$ cat config.mk
export PLATFORM = ihp-sg13g2
export DESIGN_NAME = seq_multiplier_flat
export DESIGN_NICKNAME = d
export VERILOG_FILES = /design/src/rtl/seq_mult_pkg.sv /design/src/rtl/seq_multiplier_if.sv /design/src/rtl/seq_mult_ctrl.sv /design/src/rtl/seq_multiplier.sv /design/src/flat_wrapper.sv
export SDC_FILE = /design/constraint.sdc
export NUM_CORES = 1
export LEC_CHECK = 0
export ABC_CLOCK_PERIOD_IN_PS = 2800
export BUFFER_PORTS_ARGS = -buffer_cell sg13g2_buf_2
export CORE_MARGIN = 24
export CORE_UTILIZATION = 30
export CTS_CLUSTER_SIZE = 5
export DETAILED_ROUTE_END_ITERATION = 10
export PLACE_DENSITY_LB_ADDON = 0.25
export SYNTH_ARGS = -nofsm -noshare
export SYNTH_HDL_FRONTEND = slang
export SYNTH_SLANG_ARGS = --single-unit
$ cat constraint.sdc
create_clock -name clk -period 2.8 [get_ports clk]
set_clock_uncertainty 0.1 [all_clocks]
set_input_delay 0.28 -clock clk [delete_from_list [all_inputs] [get_ports clk]]
set_output_delay 0.28 -clock clk [all_outputs]
set_load 0.02 [all_outputs]
$ cat src/rtl/seq_mult_pkg.sv
// seq_mult_pkg: shared FSM state encoding and the width helper used by the
// sequential shift-add multiplier.
package seq_mult_pkg;

    typedef enum logic [1:0] {
        ST_IDLE = 2'd0,
        ST_CALC = 2'd1,
        ST_DONE = 2'd2
    } state_t;

    // Ceil(log2(v)), never less than 1 so a counter always has at least one bit.
    function automatic int clog2(input int v);
        int r;
        r = 0;
        while ((1 << r) < v) r++;
        if (r == 0) r = 1;
        return r;
    endfunction

endpackage

$ cat src/rtl/seq_multiplier_if.sv
// seq_multiplier_if: request/response bundle of the sequential multiplier.
//   start, signed_mode, a, b : request, sampled by the block in IDLE
//   busy, done, product      : status and registered result
interface seq_multiplier_if #(parameter int WIDTH = 8);
    logic                 start;
    logic                 signed_mode;
    logic [WIDTH-1:0]     a;
    logic [WIDTH-1:0]     b;
    logic                 busy;
    logic                 done;
    logic [2*WIDTH-1:0]   product;

    modport master (output start, signed_mode, a, b,
                    input  busy, done, product);
    modport slave  (input  start, signed_mode, a, b,
                    output busy, done, product);
endinterface

$ cat src/rtl/seq_mult_ctrl.sv
// seq_mult_ctrl: IDLE -> CALC -> DONE control FSM of the shift-add multiplier.
//   start        : request, only honoured in IDLE
//   mb_zero_next : multiplier register becomes zero after this step
//   cnt_last     : this is the final possible step
//   ld_ops       : capture operands, clear accumulator and counter
//   step         : perform one shift-add step
//   ld_prod      : register the final (sign-corrected) product
//   busy, done   : status outputs
module seq_mult_ctrl
    import seq_mult_pkg::*;
(
    input  logic clk,
    input  logic rst,
    input  logic start,
    input  logic mb_zero_next,
    input  logic cnt_last,
    output logic ld_ops,
    output logic step,
    output logic ld_prod,
    output logic busy,
    output logic done
);

    state_t state, state_nxt;

    always_ff @(posedge clk) begin
        if (rst) state <= ST_IDLE;
        else     state <= state_nxt;
    end

    always_comb begin
        state_nxt = state;
        ld_ops    = 1'b0;
        step      = 1'b0;
        ld_prod   = 1'b0;
        busy      = (state != ST_IDLE);
        done      = 1'b0;
        case (state)
            ST_IDLE: begin
                if (start) begin
                    ld_ops    = 1'b1;
                    state_nxt = ST_CALC;
                end
            end
            ST_CALC: begin
                step = 1'b1;
                // Early exit as soon as no set multiplier bits remain.
                if (mb_zero_next || cnt_last) begin
                    ld_prod   = 1'b1;
                    state_nxt = ST_DONE;
                end
            end
            ST_DONE: begin
                done      = 1'b1;
                state_nxt = ST_IDLE;
            end
            default: state_nxt = ST_IDLE;
        endcase
    end

endmodule

$ cat src/rtl/seq_multiplier.sv
// seq_multiplier: sequential shift-add multiplier, unsigned or two's complement.
//   clk, rst : clock and synchronous active-high reset
//   bus      : slave side of seq_multiplier_if (start/signed_mode/a/b in,
//              busy/done/product out)
// Operates on magnitudes and negates the final sum when the operand signs
// differ; stops as soon as the remaining multiplier bits are all zero.
module seq_multiplier
    import seq_mult_pkg::*;
#(
    parameter int WIDTH     = 8,
    parameter int SIGNED_EN = 1
) (
    input  logic             clk,
    input  logic             rst,
    seq_multiplier_if.slave  bus
);

    localparam int   CW  = clog2(WIDTH);
    localparam logic SEN = (SIGNED_EN != 0);

    logic [2*WIDTH-1:0] ma, acc, acc_nxt, prod_nxt;
    logic [WIDTH-1:0]   mb, a_mag, b_mag;
    logic [CW-1:0]      cnt;
    logic               neg, sgn;
    logic               ld_ops, step, ld_prod, mb_zero_next, cnt_last;

    seq_mult_ctrl u_ctrl (
        .clk          (clk),
        .rst          (rst),
        .start        (bus.start),
        .mb_zero_next (mb_zero_next),
        .cnt_last     (cnt_last),
        .ld_ops       (ld_ops),
        .step         (step),
        .ld_prod      (ld_prod),
        .busy         (bus.busy),
        .done         (bus.done)
    );

    always_comb begin
        sgn = bus.signed_mode & SEN;
        // WIDTH-bit magnitude: the most-negative value maps to 2^(WIDTH-1),
        // which still fits as an unsigned number.
        a_mag = (sgn && bus.a[WIDTH-1]) ? (~bus.a + WIDTH'(1)) : bus.a;
        b_mag = (sgn && bus.b[WIDTH-1]) ? (~bus.b + WIDTH'(1)) : bus.b;
        acc_nxt      = mb[0] ? (acc + ma) : acc;
        prod_nxt     = neg ? (~acc_nxt + (2*WIDTH)'(1)) : acc_nxt;
        mb_zero_next = ((mb >> 1) == '0);
        cnt_last     = (cnt == CW'(WIDTH-1));
    end

    always_ff @(posedge clk) begin
        if (rst) begin
            ma          <= '0;
            mb          <= '0;
            acc         <= '0;
            cnt         <= '0;
            neg         <= 1'b0;
            bus.product <= '0;
        end else begin
            if (ld_ops) begin
                ma  <= {{WIDTH{1'b0}}, a_mag};
                mb  <= b_mag;
                acc <= '0;
                cnt <= '0;
                neg <= sgn & (bus.a[WIDTH-1] ^ bus.b[WIDTH-1]);
            end
            if (step) begin
                acc <= acc_nxt;
                ma  <= ma << 1;
                mb  <= mb >> 1;
                cnt <= cnt + CW'(1);
            end
            // Product picks up the final add of the last CALC step directly.
            if (ld_prod) bus.product <= prod_nxt;
        end
    end

endmodule

$ cat src/flat_wrapper.sv
// flat-port wrapper written by rule: the top's interface ports become plain ports
module seq_multiplier_flat import seq_mult_pkg::*;
#(
    parameter int WIDTH     = 8,
    parameter int SIGNED_EN = 1
)
  (clk, rst, bus_start, bus_signed_mode, bus_a, bus_b, bus_busy, bus_done, bus_product);
  seq_multiplier_if #(.WIDTH(WIDTH)) bus_i ();
  input  logic clk;
  input  logic rst;
  input wire logic [$bits(bus_i.start)-1:0] bus_start;
  input wire logic [$bits(bus_i.signed_mode)-1:0] bus_signed_mode;
  input wire logic [$bits(bus_i.a)-1:0] bus_a;
  input wire logic [$bits(bus_i.b)-1:0] bus_b;
  output wire logic [$bits(bus_i.busy)-1:0] bus_busy;
  output wire logic [$bits(bus_i.done)-1:0] bus_done;
  output wire logic [$bits(bus_i.product)-1:0] bus_product;
  assign bus_i.start = bus_start;
  assign bus_i.signed_mode = bus_signed_mode;
  assign bus_i.a = bus_a;
  assign bus_i.b = bus_b;
  assign bus_busy = bus_i.busy;
  assign bus_done = bus_i.done;
  assign bus_product = bus_i.product;
  seq_multiplier #(.WIDTH(WIDTH), .SIGNED_EN(SIGNED_EN)) u_core (.clk(clk), .rst(rst), .bus(bus_i));
endmodule
# Yosys cells after proc, flatten, opt, wreduce, memory -nomap -nowiden
# Index checks and enable logic that the tools add are counted.
[totals]
ff_bits = 62
input_bits = 20
output_inout_bits = 18
elab_cells = 54
[op_classes]
n_addsub = 5
eq_ne = 5
mux = 21
n_bitwise = 5
reduce_logical = 9
[ops]
columns = ["operator", "count"]
rows = [
  ["16-bit two-way mux", 6],
  ["16-bit by 1-bit adder with 16-bit output (second input constant)", 1],
  ["16-bit adder", 1],
  ["8-bit by 1-bit adder with 8-bit output (second input constant)", 2],
  ["8-bit two-way mux", 2],
  ["16-bit inverter", 1],
  ["8-bit inverter", 2],
  ["7-bit two-way mux", 2],
  ["8-bit logical NOT", 1],
  ["1-bit two-way mux", 6],
  ["3-bit two-way mux", 2],
  ["2-bit two-way mux", 2],
  ["2-bit inequality test (second input constant)", 2],
  ["2-bit one-hot mux with 2 select lines", 1],
  ["2-bit nonzero test", 2],
  ["3-bit by 1-bit adder with 3-bit output (second input constant)", 1],
  ["3-bit == test (second input constant)", 1],
  ["2-bit by 1-bit == test with 1-bit output (second input constant)", 1],
  ["2-bit == test (second input constant)", 1],
  ["1-bit logical AND", 2],
  ["2-bit logical NOT", 1],
  ["2-bit AND reduction", 1],
  ["2-bit OR reduction", 1],
  ["1-bit AND", 1],
  ["2 further kinds", 2],
]

# Longest topological paths before layout
# Gate-level depths: netlist of the first run.
[logic_depth]
ltp_word = 5
depth_mapped = 14
depth_no_buf = 11

# Cells and area by module
# Synthesis of the first run repeated with hierarchy kept, for this count alone.
[hier_totals]
hier_cells = 647
area_unflattened_um2 = 8757.8
[modules_own_cells]
columns = ["module", "instances", "cells_per_inst", "area_each_um2", "seq_area_each_um2"]
rows = [
  ["seq_multiplier", 1, 633, 8547.4, 2939.3],
  ["seq_mult_ctrl", 1, 14, 210.5, 98.0],
]

# Worst setup path before layout of the first run
# OpenSTA, ideal clock, no wires.
[synth_timing]
kind = "register -> register"
start = "register u_core.acc[0]"
end = "register u_core.bus.product[14] (netlist name)"
setup_ns = 0.138
t_arrival_ns = 1.910
required_ns = 2.562
setup_slack_ns = 0.652
stages_incl_launch_ff = 14
n_path_buf = 2
synth_period_minus_slack_ns = 2.148
path_cell_list = "dfrbpq_1 -> buf_16 -> a21o_2 -> a221oi_1 -> nand2b_1 -> buf_8 -> nand4_1 -> and3_1 -> nor4_2 -> nand4_1 -> or2_1 -> nor4_2 -> nand2b_1 -> a221oi_1"
[synth_between]
elab_chain_cells = 5
[synth_lines]
columns = ["element", "line", "rtl"]
rows = [
  ["start, declared", "seq_multiplier.sv:21", "logic [2*WIDTH-1:0] ma, acc, acc_nxt, prod_nxt;"],
  ["start signal, assigned", "seq_multiplier.sv:69", "acc <= acc_nxt;"],
  ["16-bit adder", "seq_multiplier.sv:46", "acc_nxt = mb[0] ? (acc + ma) : acc;"],
  ["16-bit two-way mux *", "seq_multiplier.sv:46", ""],
  ["16-bit inverter", "seq_multiplier.sv:47", "prod_nxt = neg ? (~acc_nxt + (2*WIDTH)'(1)) : acc_nxt;"],
  ["16-bit by 1-bit adder with 16-bit output", "seq_multiplier.sv:47", ""],
  ["16-bit two-way mux *", "seq_multiplier.sv:47", ""],
]
# Mark *: on every way between the ends. The rest lies on a longest branch, timed or not.
# A chain may end at the register's enable or synchronous reset.

# Final worst setup path of the first run
[layout_timing]
start = "register u_core.acc[0]"
end = "register u_core.bus.product[15] (netlist name)"
[layout_between]
elab_chain_cells = 5
[layout_lines]
columns = ["element", "line"]
rows = [
  ["16-bit adder", "seq_multiplier.sv:46"],
  ["16-bit two-way mux *", "seq_multiplier.sv:46"],
  ["16-bit inverter", "seq_multiplier.sv:47"],
  ["16-bit by 1-bit adder with 16-bit output", "seq_multiplier.sv:47"],
  ["16-bit two-way mux *", "seq_multiplier.sv:47"],
]
# Marks and branches as above.

==> results of run 1 <==
-- routing by layer --
metal / up-vias / share of wire (%) / track usage [%]
Metal5: - / 0 / 0
Metal4: 0 / 2.9 / 0.181
Metal3: 85 / 43 / 8.64
Metal2: 2286 / 54 / 13.0
Metal1: 2707 / - / -
-- power breakdown --
group / switching [mW] / internal (mW) / total, mW
Clock: 0.331 / 0.855 / 1.19
Combinational: 0.196 / 0.0975 / 0.293
Sequential: 0.0217 / 1.25 / 1.27
-- cells by family after synthesis --
family / count (synthesis)
buffers and inverters: 93
muxes: 6
DFF: 62
and+or+nand+nor: 345
other: 1
xor gates and xnor gates: 37
AOI/OAI and AO/OA: 175
-- final cells by class --
type	instances	area share, %
Clock buffer	17	7.04
Clock inverter	2	0.102
Timing Repair Buffer	100	7.45
Multi-Input combinational cell	563	51.5
Inverter	22	1.18
Tie cell	62	4.23
Sequential cell	62	28.5
-- worst reg2reg max path, stage by stage (launching register included) --
cell and delay, ns:
dfrbpq_1 0.18, buf_1 0.14, and3_1 0.14, a221oi_1 0.26, nor2b_1 0.13, o21ai_1 0.26, and2_1 0.18, mux2_1 0.18
a221oi_1 0.30, inv_2 0.08, nor4_2 0.18, or4_1 0.13, nand3_1 0.06
-- cells in the final DEF, fill, tap and decap left out, types with 12 or more instances in the layout --
| master | instances |
|---|---|
| nor2_1 | 83 |
| a21oi_1 | 79 |
| nand2_1 | 72 |
| buf_1 | 63 |
| dfrbpq_1 | 62 |
| tiehi | 62 |
| nand3_1 | 52 |
| buf_2 | 37 |
| o21ai_1 | 33 |
| a22oi_1 | 27 |
| nor3_1 | 24 |
| inv_1 | 21 |
| and2_1 | 21 |
| xor2_1 | 20 |
| nand4_1 | 18 |
| a21o_1 | 18 |
| xnor2_1 | 17 |
| nand2b_1 | 16 |
| buf_16 | 16 |
| a221oi_1 | 15 |
| or2_1 | 13 |
| nor4_1 | 12 |
-- worst max-delay path by stage --
stage,startpoint,end,slack (ns),cells past startpoint
CTS,u_core.acc[0],u_core.bus.product[15],0.41,12
detailed placement,u_core.acc[0],u_core.bus.product[15],0.41,12
global route,u_core.acc[0],u_core.bus.product[15],0.20,12
finish,u_core.acc[0],u_core.bus.product[15],0.38,12
global placement,u_core.acc[0],u_core.bus.product[14],0.45,12
floorplan,u_core.acc[0],u_core.bus.product[14],0.65,13
-- flip-flops by register name (all words and copies together) (netlist names) --
name                 cells
u_core.neg               1
u_core.u_ctrl.state      2
u_core.mb                8
u_core.ma               16
u_core.cnt               3
u_core.acc              16
u_core.bus.product      16
-- per-stage QoR --
step	worst slack (ns)	power (mW)	utilization, %	instance area (µm²)
global placement	0.447	1.58	32.3	9880
finish	0.378	2.75	34.7	10600
detailed placement	0.413	1.58	32.3	9880
floorplan	0.652	1.49	-	9770
global route	0.199	2.86	34.7	10600
CTS	0.409	2.78	34.7	10600
==> impl_metrics.py, run 1 <==
metrics = {
    "run_status": {
        "status": "complete, but fails checks",
        "violations": "fanout limit",
    },
    "floorplanning": {
        "rows": 46,
        "dieArea_um2": 50300,
        "initial_core_util_pct": 30.5,
        "nWellTaps": 0,
        "coreArea_um2": 30600,
        "die_y_um": 224,
        "die_x_um": 224,
        "pin_count": 38,
    },
    "layout": {
        "seq_area_um2": 3040,
        "drive_gt1_share_pct": 7.97,
        "area_growth_syn_to_layout_pct": 14.1,
        "fillers": 2091,
        "multi_input_comb_area_um2": 5480,
        "antenna_cells": 0,
        "fin_cells": 828,
        "final_nets": 848,
    },
    "global_route": {
        "grt_use_total_pct": 5.34,
        "grt_pass1_vias": 5128,
        "grt_pass1_wl_um": 31700,
        "antenna_found_initial": 0,
        "grt_max_degree": 17,
        "grt_overflow_total": 0,
    },
    "setup_path": {
        "r2r_slack_ns": 0.38,
        "reg2reg_to": "u_core.bus.product[15]",
        "worstSetupPathType": "flop to flop",
        "worstPathArrival_ns": 2.49,
        "path_common_cell": "a221oi_1",
        "worstPathRequired_ns": 2.87,
        "cp_slowest_cell": "a221oi_1",
        "path_cells": "buf_1 -> and3_1 -> a221oi_1 -> nor2b_1 -> o21ai_1 -> and2_1 -> mux2_1 -> a221oi_1 -> inv_2 -> nor4_2 -> or4_1 -> nand3_1",
        "cp-start-kind": "flop",
        "critPathTopFamily": "simple AND/OR/NAND/NOR gates",
        "r2r_cells": 12,
        "r2r_start": "u_core.acc[0]",
        "cpPeakStageDelay_ns": 0.30,
        "critPathMaxFanout": 8,
        "path_buf_inv": 2,
        "end_kind": "flop",
    },
    "yosys": {
        "syn_avg_cell_area_um2": 13.0,
        "synth_area_um2": 9330,
        "synth_xor_area_share_pct": 5.76,
        "synth_cells": 719,
        "synth_area_leaders": "dfrbpq_1 (33%), a21oi_1 (7.7%), nor2_1 (6.5%), nand2_1 (5.6%), nand3_1 (5.1%)",
        "ys_warn_count": 1,
        "synth_top_area_share_pct": 32.6,
        "synth_cell_types": 38,
        "synth_compound_area_share_pct": 19.3,
        "synth-simple-area-share_pct": 32.5,
        "muxShareOfSynthArea_pct": 1.19,
        "synth_seq_area_share_pct": 32.6,
        "yosysMostFrequentCell": "nor2_1",
        "synth_top_cell_by_area": "dfrbpq_1",
        "ys_ff_latch": 62,
        "synth_ff_type": "dfrbpq_1",
        "synth_comb_area_leader": "simple AND/OR/NAND/NOR gates",
        "synth_common_cells": "nor2_1 (83), a21oi_1 (79), nand2_1 (72)",
    },
    "drt": {
        "route.metal3.wl_um": 8610,
        "dr_wl_metal4_um": 575,
        "ant_nets": 0,
        "num_vias": 5078,
        "metal2Wirelength_um": 10800,
        "drt_iter0_drc": 264,
        "drc": 0,
        "wire_per_inst_um": 24.2,
        "routed_wl_um": 20000,
        "drt-pass1-iter-count": 4,
        "detail_route.vias_per_cell": 6.13,
    },
    "cts": {
        "ctsHoldBuffers": 0,
        "ctsLongestPathBuffers": 2,
        "cts_tree": "built",
        "cts_root_buffer": "buf_8",
        "clock_latency_ns": 0.30,
        "numCtsBuffers": 17,
        "ctsResizeCount": 0,
        "ctsHtreeMaxLevel": 4,
        "post-cts-setup-buffer-count": 0,
        "cts_num_sinks": 62,
        "path_clk_slew_ns": 0.03,
    },
    "timing": {
        "worst_pin_slew_ns": 0.416,
        "fin_hold_ws_ns": 0.0680,
        "slew_headroom_pct": 83.4,
        "fanout_violations": 1,
        "setup_viol": 0,
        "fin_crit_sh_pct": 86.5,
        "timing.fmax_mhz": 413,
        "grt_setup_unrepaired": "no",
        "setup_tns_ns": 0,
        "slew_viol_final": 0,
        "finalHoldViolations": 0,
        "fin_crit_ns": 2.42,
    },
    "hold_path": {
        "min_delay_path_depth": 2,
        "hp-start": "rst",
        "hp-class": "primary input to flop",
        "hold_end": "u_core.bus.product[10]",
    },
    "power": {
        "peakVddDrop_mv": 16.5,
        "p_leak_nw": 1280,
        "power_density_nw_per_um2": 259,
    },
    "placed_design": {
        "dp_hpwl_um": 16000,
        "gp_congestion": 0.496,
        "dp_cells": 809,
        "numPortBuffers": 37,
    },
    "flow_run": {
        "max-cap-violations": 0,
    },
}
No activity file was read; power rests on OpenSTA's default activity.
==> run 2, diff against run 1 <==
SYNTH_HIERARCHICAL = 1   (was default)
==> impl_metrics.py, run 2 <==
metrics = {
    "run_status": {
        "status": "complete, but fails checks",
        "violations": "fanout limit",
    },
    "cts": {
        "cts_root_buffer": "buf_8",
        "clock_latency_ns": 0.30,
        "cts_tree": "built",
        "cts_num_sinks": 62,
        "ctsHtreeMaxLevel": 4,
        "numCtsBuffers": 17,
        "ctsLongestPathBuffers": 2,
        "path_clk_slew_ns": 0.03,
        "ctsHoldBuffers": 0,
    },
    "layout": {
        "area_growth_syn_to_layout_pct": 13.9,
        "drive_gt1_share_pct": 9.50,
        "final_common_cell": "nor2_1",
        "fin_cells": 758,
        "final_cell_mix": "nor2_1 (88), a21oi_1 (72), dfrbpq_1 (62), tiehi (62), nand2_1 (61)",
        "largestRegisters": "u_core/acc: 16 flops, u_core/bus.product: 16 flops, u_core/ma: 16 flops",
        "final_util_pct": 35.2,
        "final_area_um2": 9970,
        "final_nets": 778,
        "antenna_cells": 0,
        "fillers": 1908,
    },
    "setup_path": {
        "worstSetupPathType": "flop to flop",
        "worstPathRequired_ns": 2.88,
        "worstPathArrival_ns": 2.68,
        "r2r_start": "u_core/acc[1]",
        "critPathMaxFanout": 8,
        "reg2reg_to": "u_core/bus.product[15]",
        "r2r_slack_ns": 0.19,
        "r2r_cells": 14,
        "cp-start-kind": "flop",
        "end_kind": "flop",
        "critPathLaunch": "u_core/acc[1]",
    },
    "timing": {
        "fin_crit_ns": 2.61,
        "worst_pin_slew_ns": 0.330,
        "setup_tns_ns": 0,
        "fin_crit_sh_pct": 93.1,
        "timing.final.ws_setup_ns": 0.193,
        "grt_setup_unrepaired": "no",
        "fin_hold_ws_ns": 0.0388,
        "slew_viol_final": 0,
        "finalHoldViolations": 0,
        "fanout_violations": 1,
        "setup_viol": 0,
        "slew_headroom_pct": 86.8,
        "timing.fmax_mhz": 384,
    },
    "placed_design": {
        "dp_cells": 735,
        "preCtsSetupSlack_ns": 0.191,
        "numPortBuffers": 37,
        "gp_congestion": 0.513,
        "dp_hpwl_um": 13800,
        "dpl_cell_area_um2": 9180,
    },
    "drt": {
        "drt-pass1-iter-count": 4,
        "detail_route.vias_per_cell": 5.90,
        "dr_wl_metal4_um": 550,
        "num_vias": 4471,
        "wire_per_inst_um": 22.9,
        "metal2Wirelength_um": 9740,
        "drt_iter0_drc": 174,
        "routed_wl_um": 17300,
        "ant_nets": 0,
        "drc": 0,
        "route.metal3.wl_um": 7040,
    },
    "hold_path": {
        "min_delay_path_depth": 2,
        "hp-class": "primary input to flop",
        "hp-start": "rst",
        "hold_end": "u_core/cnt[2]",
    },
    "floorplanning": {
        "pin_count": 38,
        "nWellTaps": 0,
        "coreArea_um2": 28300,
        "die_x_um": 219,
        "die_y_um": 219,
        "initial_core_util_pct": 30.9,
        "dieArea_um2": 47900,
        "rows": 44,
    },
    "yosys": {
        "ys_warn_count": 5,
        "synth_top_area_share_pct": 34.7,
        "yosysMostFrequentCell": "nor2_1",
        "synth_cell_types": 38,
        "synth_area_um2": 8760,
        "ys_ff_latch": 62,
        "synth_cells": 647,
        "synth_top_cell_by_area": "dfrbpq_1",
        "synth_seq_area_share_pct": 34.7,
        "synth_area_leaders": "dfrbpq_1 (35%), a21oi_1 (7.6%), nor2_1 (7.3%), xnor2_1 (5.3%), nand2_1 (5.1%)",
        "syn_avg_cell_area_um2": 13.5,
        "synth_common_cells": "nor2_1 (88), a21oi_1 (73), dfrbpq_1 (62)",
        "synth_ff_type": "dfrbpq_1",
    },
    "power": {
        "power_mw": 2.77,
        "peakVddDrop_mv": 8.32,
        "power_density_nw_per_um2": 278,
        "p_leak_nw": 1180,
    },
    "global_route": {
        "grt_pass1_wl_um": 28100,
        "grt_pass1_vias": 4481,
        "antenna_found_initial": 0,
        "grt_max_degree": 17,
        "grt_overflow_total": 0,
        "grt_use_total_pct": 5.05,
    },
    "flow_run": {
        "max-cap-violations": 0,
    },
}
run 2: layout make-up:
type | count | area (µm²) | area share, %
Multi-Input combinational cell | 504 | 4880 | 49.0
Sequential cell | 62 | 3040 | 30.5
Clock buffer | 17 | 749 | 7.51
Timing Repair Buffer | 92 | 738 | 7.40
Tie cell | 62 | 450 | 4.51
Inverter | 19 | 103 | 1.04
Clock inverter | 2 | 10.9 | 0.109
run 2: layer usage:
metal	global-route usage, %	part of all wire (%)	up-vias
Metal5	0	0	-
Metal4	0.239	3.2	0
Metal3	7.51	41	83
Metal2	13.1	56	1977
Metal1	-	-	2411
run 2: kinds of logic after synthesis:
| group | synth area share [%] |
|---|---|
| simple gates | 30.8 |
| compound gates | 17.2 |
| buf+inv | 9.45 |
| flops | 34.7 |
| xor+xnor | 6.96 |
| mux | 0.829 |
| other cells | 0.166 |
run 2: repair_timing:
| action | CTS | global route |
|---|---|---|
| setup buffers | 0 | 4 |
| hold endpoints to repair | 0 | 0 |
| endpoints found under the setup margin | 0 | 1 |
| resized for setup | 0 | 1 |
run 2: worst max path at each step:
stage                             end  slack (ns)  depth (start not counted)
2_1_floorplan  u_core/bus.product[15]        0.49                         14
3_5_place_dp   u_core/bus.product[15]        0.19                         12
5_1_grt        u_core/bus.product[15]        0.02                         14
6_report       u_core/bus.product[15]        0.19                         14
3_3_place_gp   u_core/bus.product[15]        0.27                         12
4_1_cts        u_core/bus.product[15]        0.19                         12
run 2: critical path: stages (launching register included):
cell and delay (ns):
dfrbpq_1 0.26, a22oi_1 0.12, buf_1 0.12, o21ai_1 0.20
buf_1 0.15, nand2b_1 0.09, nand4_1 0.12, xor2_1 0.17
or4_1 0.27, nor4_2 0.18, and3_1 0.19, nand4_1 0.17
o21ai_1 0.15, xor2_1 0.14, o21ai_1 0.06
run 2: where the power goes:
group / switching (mW) / internal, mW
registers: 0.0258 / 1.25
clock network: 0.325 / 0.856
logic: 0.201 / 0.112
